<file path="config.mk">
export PLATFORM = asap7
export DESIGN_NAME = hilo_seq
export DESIGN_NICKNAME = d
export VERILOG_FILES = /design/src/rtl/hilo_seq.sv
export SDC_FILE = /design/constraint.sdc
export NUM_CORES = 1
export LEC_CHECK = 0
export BUFFER_PORTS_ARGS = -buffer_cell BUFx3_ASAP7_75t_R
export CAP_MARGIN = 10
export CELL_PAD_IN_SITES_DETAIL_PLACEMENT = 0
export CELL_PAD_IN_SITES_GLOBAL_PLACEMENT = 1
export CORE_ASPECT_RATIO = 1.5
export CORE_MARGIN = 0.5
export CORE_UTILIZATION = 43
export CORNER = BC
export CTS_BUF_LIST = BUFx8_ASAP7_75t_R
export CTS_CLUSTER_DIAMETER = 30
export DETAILED_ROUTE_END_ITERATION = 8
export HOLD_SLACK_MARGIN = 15.0
export PLACE_DENSITY_LB_ADDON = 0.2
export RECOVER_POWER = 25
export SYNTH_ARGS = -nofsm -noshare
export SYNTH_HDL_FRONTEND = slang
export SYNTH_SLANG_ARGS = --single-unit
</file>
<file path="constraint.sdc">
# times in ps, capacitances in fF
create_clock -name clk -period 360 [get_ports clk]
set_input_delay 54 -clock clk [delete_from_list [all_inputs] [get_ports clk]]
set_output_delay 54 -clock clk [all_outputs]
set_load 5 [all_outputs]
</file>
<file path="src/rtl/hilo_seq.sv">
`default_nettype none
// ============================================================================
//  Module      : hilo_seq
//  Description : HI/LO register sequencer. Owns the HI/LO pair and steps the
//                shared 32-bit ALU through MULT/MULTU (two result reads), and
//                DIV/DIVU (divider start, wait, quotient read, remainder read).
//                MTHI/MTLO write HI/LO directly. busy stalls the pipeline
//                while a multi-cycle operation is in flight.
//  Revision    : 1.0 - initial release
// ----------------------------------------------------------------------------
//  Ports
//    clk       in   1   clock, all state updates on the rising edge
//    rst_n     in   1   synchronous reset, active-low
//    op_valid  in   1   request valid
//    op        in   3   0 MULT, 1 MULTU, 2 DIV, 3 DIVU, 4 MTHI, 5 MTLO,
//                       6/7 reserved (no-op)
//    op_a      in  32   rs operand
//    op_b      in  32   rt operand
//    op_ready  out  1   high only when idle
//    busy      out  1   inverse of op_ready
//    done      out  1   one-cycle completion pulse
//    err       out  1   one-cycle pulse on divide-by-zero or divider timeout
//    hi, lo    out 32   HI / LO registers
//    alu_a     out 32   latched op_a
//    alu_b     out 32   latched op_b
//    alu_ctrl  out  4   ALU operation select
//    alu_out   in  32   ALU result
//    div_rst   out  1   divider start/reset, active-high
//    div_done  in   1   divider finished
// ============================================================================
module hilo_seq #(
    parameter int DIV_TIMEOUT = 64
) (
    input  logic        clk,
    input  logic        rst_n,
    input  logic        op_valid,
    input  logic [2:0]  op,
    input  logic [31:0] op_a,
    input  logic [31:0] op_b,
    output logic        op_ready,
    output logic        busy,
    output logic        done,
    output logic        err,
    output logic [31:0] hi,
    output logic [31:0] lo,
    output logic [31:0] alu_a,
    output logic [31:0] alu_b,
    output logic [3:0]  alu_ctrl,
    input  logic [31:0] alu_out,
    output logic        div_rst,
    input  logic        div_done
);

    // Counter is wide enough to hold DIV_TIMEOUT itself.
    localparam int          c_CNT_W   = $clog2(DIV_TIMEOUT + 1);
    localparam logic [c_CNT_W-1:0] c_TIMEOUT = c_CNT_W'(DIV_TIMEOUT);

    localparam logic [2:0] c_OP_MULT  = 3'd0;
    localparam logic [2:0] c_OP_MULTU = 3'd1;
    localparam logic [2:0] c_OP_DIV   = 3'd2;
    localparam logic [2:0] c_OP_DIVU  = 3'd3;
    localparam logic [2:0] c_OP_MTHI  = 3'd4;
    localparam logic [2:0] c_OP_MTLO  = 3'd5;

    typedef enum logic [2:0] {
        S_IDLE      = 3'd0,
        S_MUL_HI    = 3'd1,
        S_MUL_LO    = 3'd2,
        S_DIV_START = 3'd3,
        S_DIV_WAIT  = 3'd4,
        S_DIV_Q     = 3'd5,
        S_DIV_R     = 3'd6
    } state_t;

    state_t              r_state;
    logic [31:0]         r_hi;
    logic [31:0]         r_lo;
    logic [31:0]         r_a;
    logic [31:0]         r_b;
    logic                r_uns;       // unsigned variant (MULTU/DIVU)
    logic [c_CNT_W-1:0]  r_cnt;
    logic                r_done;
    logic                r_err;
    logic                r_post_rst;  // first cycle after a reset edge

    state_t              w_state_nxt;
    logic [31:0]         w_hi_nxt;
    logic [31:0]         w_lo_nxt;
    logic [31:0]         w_a_nxt;
    logic [31:0]         w_b_nxt;
    logic                w_uns_nxt;
    logic [c_CNT_W-1:0]  w_cnt_nxt;
    logic [c_CNT_W-1:0]  w_cnt_inc;
    logic                w_done_nxt;
    logic                w_err_nxt;
    logic                w_ready;
    logic                w_div_rst;
    logic [3:0]          w_alu_ctrl;

    // ------------------------------------------------------------------
    // State register
    // ------------------------------------------------------------------
    always_ff @(posedge clk) begin
        if (!rst_n) begin
            r_state    <= S_IDLE;
            r_hi       <= 32'd0;
            r_lo       <= 32'd0;
            r_a        <= 32'd0;
            r_b        <= 32'd0;
            r_uns      <= 1'b0;
            r_cnt      <= '0;
            r_done     <= 1'b0;
            r_err      <= 1'b0;
            r_post_rst <= 1'b1;
        end else begin
            r_state    <= w_state_nxt;
            r_hi       <= w_hi_nxt;
            r_lo       <= w_lo_nxt;
            r_a        <= w_a_nxt;
            r_b        <= w_b_nxt;
            r_uns      <= w_uns_nxt;
            r_cnt      <= w_cnt_nxt;
            r_done     <= w_done_nxt;
            r_err      <= w_err_nxt;
            r_post_rst <= 1'b0;
        end
    end

    assign w_cnt_inc = r_cnt + 1'b1;

    // ------------------------------------------------------------------
    // Next-state and output decode
    // ------------------------------------------------------------------
    always_comb begin
        w_state_nxt = r_state;
        w_hi_nxt    = r_hi;
        w_lo_nxt    = r_lo;
        w_a_nxt     = r_a;
        w_b_nxt     = r_b;
        w_uns_nxt   = r_uns;
        w_cnt_nxt   = r_cnt;
        w_done_nxt  = 1'b0;
        w_err_nxt   = 1'b0;
        w_ready     = 1'b0;
        w_div_rst   = r_post_rst;
        w_alu_ctrl  = 4'b0000;

        case (r_state)
            S_IDLE: begin
                w_ready = 1'b1;
                if (op_valid) begin
                    // Operands and signedness are frozen for the whole op.
                    w_a_nxt   = op_a;
                    w_b_nxt   = op_b;
                    w_uns_nxt = op[0];
                    case (op)
                        c_OP_MTHI: begin
                            w_hi_nxt   = op_a;
                            w_done_nxt = 1'b1;
                        end
                        c_OP_MTLO: begin
                            w_lo_nxt   = op_a;
                            w_done_nxt = 1'b1;
                        end
                        c_OP_MULT, c_OP_MULTU: begin
                            w_state_nxt = S_MUL_HI;
                        end
                        c_OP_DIV, c_OP_DIVU: begin
                            // Divide-by-zero is rejected without touching
                            // the ALU or the divider.
                            if (op_b == 32'd0) begin
                                w_err_nxt  = 1'b1;
                                w_done_nxt = 1'b1;
                            end else begin
                                w_state_nxt = S_DIV_START;
                            end
                        end
                        default: begin
                            // Reserved codes complete as no-ops.
                            w_done_nxt = 1'b1;
                        end
                    endcase
                end
            end

            S_MUL_HI: begin
                w_alu_ctrl  = {2'b10, r_uns, 1'b1};
                w_hi_nxt    = alu_out;
                w_state_nxt = S_MUL_LO;
            end

            S_MUL_LO: begin
                w_alu_ctrl  = {2'b10, r_uns, 1'b0};
                w_lo_nxt    = alu_out;
                w_done_nxt  = 1'b1;
                w_state_nxt = S_IDLE;
            end

            S_DIV_START: begin
                // The quotient select also tells the divider which
                // signedness to use, so it is driven from here on.
                w_alu_ctrl  = {2'b11, r_uns, 1'b0};
                w_div_rst   = 1'b1;
                w_cnt_nxt   = '0;
                w_state_nxt = S_DIV_WAIT;
            end

            S_DIV_WAIT: begin
                w_alu_ctrl = {2'b11, r_uns, 1'b0};
                // div_done wins over a timeout reached in the same cycle.
                if (div_done) begin
                    w_state_nxt = S_DIV_Q;
                end else if (w_cnt_inc == c_TIMEOUT) begin
                    w_cnt_nxt   = w_cnt_inc;
                    w_err_nxt   = 1'b1;
                    w_done_nxt  = 1'b1;
                    w_state_nxt = S_IDLE;
                end else begin
                    w_cnt_nxt = w_cnt_inc;
                end
            end

            S_DIV_Q: begin
                w_alu_ctrl  = {2'b11, r_uns, 1'b0};
                w_lo_nxt    = alu_out;
                w_state_nxt = S_DIV_R;
            end

            S_DIV_R: begin
                w_alu_ctrl  = {2'b11, r_uns, 1'b1};
                w_hi_nxt    = alu_out;
                w_done_nxt  = 1'b1;
                w_state_nxt = S_IDLE;
            end

            default: begin
                w_state_nxt = S_IDLE;
            end
        endcase
    end

    assign op_ready = w_ready;
    assign busy     = ~w_ready;
    assign done     = r_done;
    assign err      = r_err;
    assign hi       = r_hi;
    assign lo       = r_lo;
    assign alu_a    = r_a;
    assign alu_b    = r_b;
    assign alu_ctrl = w_alu_ctrl;
    assign div_rst  = w_div_rst;

endmodule
`default_nettype wire

</file>
==> results of run 1 <==
path summary, 6_finish.rpt:
kind                             to  slack [ps]
max reg2reg   alu_b[1]$_SDFFE_PN0P_          71
max           alu_b[1]$_SDFFE_PN0P_          71
min reg2reg   r_cnt[4]$_SDFFE_PN0P_          45
min          alu_b[31]$_SDFFE_PN0P_          26
registers in the layout, summed over array words and instances, names as in the netlist:
signal	count
r_uns	1
r_cnt	7
err	1
hi	32
alu_a	32
done	1
lo	32
r_post_rst	1
alu_b	32
r_state	3
power groups by stage:
| stage | registers [µW] | logic, µW | clock network [µW] |
|---|---|---|---|
| after floorplan | 774 | 512 | 0 |
| after global placement | 779 | 686 | 0 |
| after detailed placement | 779 | 691 | 0 |
| after CTS | 761 | 693 | 510 |
| after global routing | 765 | 704 | 529 |
| final | 761 | 679 | 504 |
per-stage QoR:
step	setup slack [ps]	area, µm²	utilization
4_1_cts	77.9	118	0.555
2_1_floorplan	151	92.3	-
6_report	71.1	117	0.552
5_1_grt	64.0	117	0.552
3_3_place_gp	84.9	113	0.534
3_5_place_dp	83.4	113	0.534
critical path: cells and delay by family, from the launching register on:
family	cells	cell delay, ps
AOI/OAI and AO/OA	1	27
buffers and inverters	3	93
DFF	1	34
and+or+nand+nor	2	88
logic make-up (layout without fill, tap and decap cells):
family	count (synthesis)	in the layout	share of synthesized area
xor+xnor	3	3	0.00521
buf+inv	202	424	0.123
simple gates	145	145	0.140
flops	142	142	0.449
compound gates	249	249	0.283
per-layer routing:
layer  wire, µm  global-route usage  part of all wire  vias up
M1            -                   -                 -     2888
M2          776               0.220              0.35     3797
M3         1140               0.231              0.52      464
M4          186              0.0398             0.084      150
M5          107              0.0425             0.048        2
M6            0                   0                 0        0
M7            0                   0                 0        -
cell usage after synthesis:
master,instances
DFFHQNx1,142
INVx1,141
OA211x2,134
AO21x1,102
NAND2x1,72
BUFx2,52
AND2x2,37
AND3x1,12
OR4x1,9
OR3x1,7
OAI21x1,6
BUFx3,5
OR5x1,5
BUFx12f,3
OA21x2,3
AOI21x1,2
NOR2x1,2
XNOR2x2,2
AO221x1,1
AOI22x1,1
BUFx6f,1
OR2x2,1
XOR2x2,1
cell type report:
type | instances | area [µm²] | area share
multi-input combinational | 397 | 39.6 | 0.339
timing repair buffer | 251 | 21.5 | 0.184
sequential | 142 | 41.4 | 0.354
inverter | 141 | 6.17 | 0.0527
clock inverter | 11 | 0.773 | 0.00661
clock buffer | 21 | 3.67 | 0.0314
tap | 132 | 3.85 | 0.0329
==> flow_metrics.tcl, run 1 <==
set metrics [dict create \
    clock_skew_ps 3.02 \
    cts_made_buffers 17 \
    switching_share 0.328 \
    ys_seq_area_frac 0.449 \
    n_antenna_cell 0 \
    routed-via-count 7301 \
    layoutNonFillerInstCount 1095 \
    die_w_um 13.0 \
    place.gp.congestion 0.557 \
    ctsRootBufferMaster "BUFx8" \
    hold_violations 0 \
    yosys_warnings 1 \
    io_buffers 239 \
    tns_ps 0 \
    start_util 0.436 \
    die_h_um 18.9 \
    drive_above_1_share 0.482 \
    clk_latency_ps 48 \
    num-nets-final 1053 \
    grt_pass1_wl_um 3420 \
    outcome "completed" \
    wirelength_um 2210 \
    holdPathStages 2 \
    netlist_instances 741 \
    grt_util_all_layers 0.109 \
    internal_power_uw 1310 \
    tightest_slew_ps 153 \
    viasPerCell 6.67 \
    p_switching_uw 637 \
    cts_resized 0 \
    hold_start "op_b[31]" \
    postRouteAntennaNets 0 \
    dr.first_iter.drc_count 190 \
    yosys-top-cells-area "DFFHQNx1 (45%), OA211x2 (17%), AO21x1 (9.7%)" \
    r2r_start "r_state[2]$_SDFFE_PN0P_" \
    finalMaxSlewViolations 0 \
    seqPwrFrac 0.391 \
    gr-total-overflow 0 \
    synthesis.area_um2 92.3 \
    comb_power_share 0.349 \
    areaGrowthSynthToFinish_pct 26.8 \
    cp.arrival_ps 328 \
    htree_num_levels 4 \
    drc 0 \
    worstPathCellList "BUFx2, AND3x2, BUFx6f, NAND2x2, BUFx6f, OA211x2" \
    placement_rows 66 \
    p_leak_uw 0.0727 \
    cp_slowest_cell "NAND2x2" \
    min_path_type "input pin to flip-flop" \
    path_max_fanout 100 \
    powerDensity_nw_per_um2 16600 \
    peakVddDrop_uv 3970 \
    relSlewSlack 0.523 \
    final_common_cell "BUFx3" \
    synth.distinct_cells 23 \
    cts_num_sinks 142 \
    fillCellCount 1206 \
    io_pins 240 \
    core-area_um2 212 \
    max_stage_delay_ps 65 \
    rsz0062_at_grt "no" \
    post-cts-setup-buffers 0 \
    dieArea_um2 245 \
    worst_setup_path_end_kind "flip-flop" \
    place_hpwl_um 1550 \
    max_freq_ghz 3.46 \
    dp.cells 1062 \
    cp.required_ps 400 \
    cp-start-kind "flip-flop" \
    grt_pass1_vias 7301 \
    total_power_uw 1940 \
    final_cell_mix "BUFx3 (181), DFFHQNx1 (142), INVx1 (141)" \
    dr.pass1.iters 4 \
    finalCritPeriodShare 0.803 \
    finalCriticalPeriod_ps 289 \
    holdWs_ps 25.6 \
    synth_top_area_share 0.449 \
    wl_per_cell_um 2.02 \
    startpoint "r_state[2]$_SDFFE_PN0P_" \
    worstSetupPathType "flip-flop to flip-flop" \
    maxCapViolations 0 \
    cp_common_cell "BUFx6f" \
    synth_area_per_cell_um2 0.125 \
    cts.hold.buffers_added 0 \
    grt_max_degree 137 \
    synth_top_area_cell "DFFHQNx1" \
    cts_tree "built" \
    setup_violations 0 \
    syn-num-nets 844 \
    clkSlewWorstSetupHoldPaths_ps 13 \
    ys_seq_elements 142 \
    clock_path_buffers 2 \
    r2r_cells 6 \
    clock_power_share 0.259 \
]
Note: power is estimated with default switching activity, not from simulation.
==> run 2, diff against run 1 <==
--- a/config.mk
+++ b/config.mk
@@ -11,7 +11,7 @@
 export CELL_PAD_IN_SITES_GLOBAL_PLACEMENT = 1
 export CORE_ASPECT_RATIO = 1.5
 export CORE_MARGIN = 0.5
-export CORE_UTILIZATION = 43
+export CORE_UTILIZATION = 36
 export CORNER = BC
 export CTS_BUF_LIST = BUFx8_ASAP7_75t_R
 export CTS_CLUSTER_DIAMETER = 30
==> constraint.sdc (replaced) <==
# times in ps, capacitances in fF
create_clock -name clk -period 250 [get_ports clk]
set_input_delay 37.5 -clock clk [delete_from_list [all_inputs] [get_ports clk]]
set_output_delay 37.5 -clock clk [all_outputs]
set_load 5 [all_outputs]
==> run 2 against run 1 <==
- clock skew grew 1.4 ps
- utilization is 6.7 points lower
- global-route usage fell by 1.1 points
- flip-flop and latch count is the same
- critical path type is now flip-flop to output pin
- wire length is 5.2% higher
==> flow_metrics.tcl, run 2 (synthesis gave the netlist of run 1 again) <==
set metrics [dict create \
    crit_family "buffers and inverters" \
    grt_pass1_vias 7510 \
    wl_m4_um 174 \
    die_h_um 20.6 \
    m3WireLength_um 1190 \
    powerDensity_nw_per_um2 22800 \
    routed-via-count 7585 \
    clock_power_share 0.249 \
    clk_latency_ps 50 \
    drive_above_1_share 0.514 \
    num-nets-final 1129 \
    viasPerCell 6.41 \
    comb_power_share 0.361 \
    htree_num_levels 4 \
    max_stage_delay_ps 39 \
    dr.pass1.iters 4 \
    internal_power_uw 1880 \
    cts_tree "built" \
    areaGrowthSynthToFinish_pct 33.1 \
    min_path_type "input pin to flip-flop" \
    place_hpwl_um 1620 \
    die_w_um 14.1 \
    worstPathCellList "AND3x2, INVx1, BUFx4f, AND2x2, BUFx3" \
    peakVddDrop_uv 5030 \
    place.gp.congestion 0.570 \
    worstSetupPathType "flip-flop to output pin" \
    finalCriticalPeriod_ps 237 \
    clkSlewWorstSetupHoldPaths_ps 13 \
    placement_rows 72 \
    tightest_slew_ps 161 \
    cp-start-kind "flip-flop" \
    final_cell_mix "BUFx3 (183), INVx1 (147), DFFHQNx1 (142)" \
    wl_m2_um 840 \
    postRouteAntennaNets 0 \
    p_switching_uw 920 \
    outcome "completed" \
    holdWs_ps 18.6 \
    r2r_start "r_state[0]$_SDFFE_PN0P_" \
    n_antenna_cell 0 \
    relSlewSlack 0.496 \
    ctsRootBufferMaster "BUFx8" \
    worst-path-buf-inv 3 \
    clock_path_buffers 2 \
    tns_ps 0 \
    startpoint "r_state[0]$_SDFFE_PN0P_" \
    core-area_um2 253 \
    grt_max_degree 68 \
    grt_pass1_wl_um 3620 \
    worst_setup_path_end_kind "output pin" \
    path_max_fanout 37 \
    hold_start "op_b[7]" \
    io_pins 240 \
    setup_violations 0 \
    switching_share 0.328 \
    final_common_cell "BUFx3" \
    finalMaxSlewViolations 0 \
    clock_skew_ps 4.41 \
    cp_slowest_cell "DFFHQNx1" \
    cts_num_sinks 142 \
    finalCritPeriodShare 0.947 \
    grt_util_all_layers 0.0985 \
    gr-total-overflow 0 \
    p_leak_uw 0.0764 \
    drc 0 \
    rsz0062_at_grt "no" \
    cts_made_buffers 17 \
    io_buffers 239 \
    max_freq_ghz 4.23 \
    post-cts-setup-buffers 0 \
    hold_violations 0 \
    cp.required_ps 213 \
    dr.first_iter.drc_count 134 \
    maxCapViolations 0 \
    cp.arrival_ps 199 \
    wl_per_cell_um 1.97 \
    start_util 0.365 \
    wirelength_um 2330 \
    seqPwrFrac 0.390 \
    dieArea_um2 290 \
]
run 2: power by group through the flow:
stage / Sequential [µW] / Clock (µW) / Combinational (µW)
6_report: 1100 / 697 / 1010
2_1_floorplan: 1120 / 0 / 738
5_1_grt: 1100 / 733 / 1060
4_1_cts: 1100 / 708 / 1040
3_5_place_dp: 1120 / 0 / 1010
3_3_place_gp: 1120 / 0 / 1010
run 2: cell type report:
cell class                 count  area [µm²]
fill                        1407         130
sequential                   142        41.4
multi-input combinational    397        39.6
timing repair buffer         327        27.2
inverter                     141        6.17
tap                          144        4.20
clock buffer                  20        3.50
clock inverter                12       0.671
run 2: worst reg2reg max path: cells and delay by family (launching register included):
family                 cells  stage delay, ps
AOI/OAI and AO/OA          2              66
buffers and inverters      3              75
DFF                        1              39
and+or+nand+nor            2              39
run 2: routing by layer:
layer,global-route usage,up-vias,part of all wire
M1,-,3040,-
M2,0.197,3959,0.36
M3,0.207,434,0.51
M4,0.0351,150,0.075
M5,0.0398,2,0.052
M6,0,0,0
M7,0,-,0
run 2: through the flow:
step / instance area [µm²] / instances / setup WS (ps) / util / total power [µW]
floorplan: 92.3 / 741 / 41.2 / - / 1850
global placement: 115 / 1085 / 25.4 / 0.454 / 2130
detailed placement: 115 / 1085 / 23.9 / 0.454 / 2130
CTS: 124 / 1183 / 1.83 / 0.489 / 2840
global route: 123 / 1183 / 2.47 / 0.485 / 2890
finish: 123 / 1183 / 13.4 / 0.485 / 2800
run 2: path summary, 6_finish.rpt:
check | endpoint | slack [ps] | cells past startpoint
worst min-delay path | alu_b[7]$_SDFFE_PN0P_ | 19 | 3
worst min register to register | r_cnt[4]$_SDFFE_PN0P_ | 45 | 1
worst max-delay path | alu_ctrl[3] | 13 | 5
worst max register to register | hi[8]$_SDFFE_PN0P_ | 20 | 7
run 2: timing repair:
| item | 4_1_cts | 5_1_grt |
|---|---|---|
| hold buffers | 66 | 0 |
| hold endpoints to repair | 66 | 0 |
| setup endpoints to repair | 1 | 2 |
| resized for setup | 1 | 1 |
| pin swaps | 0 | 0 |
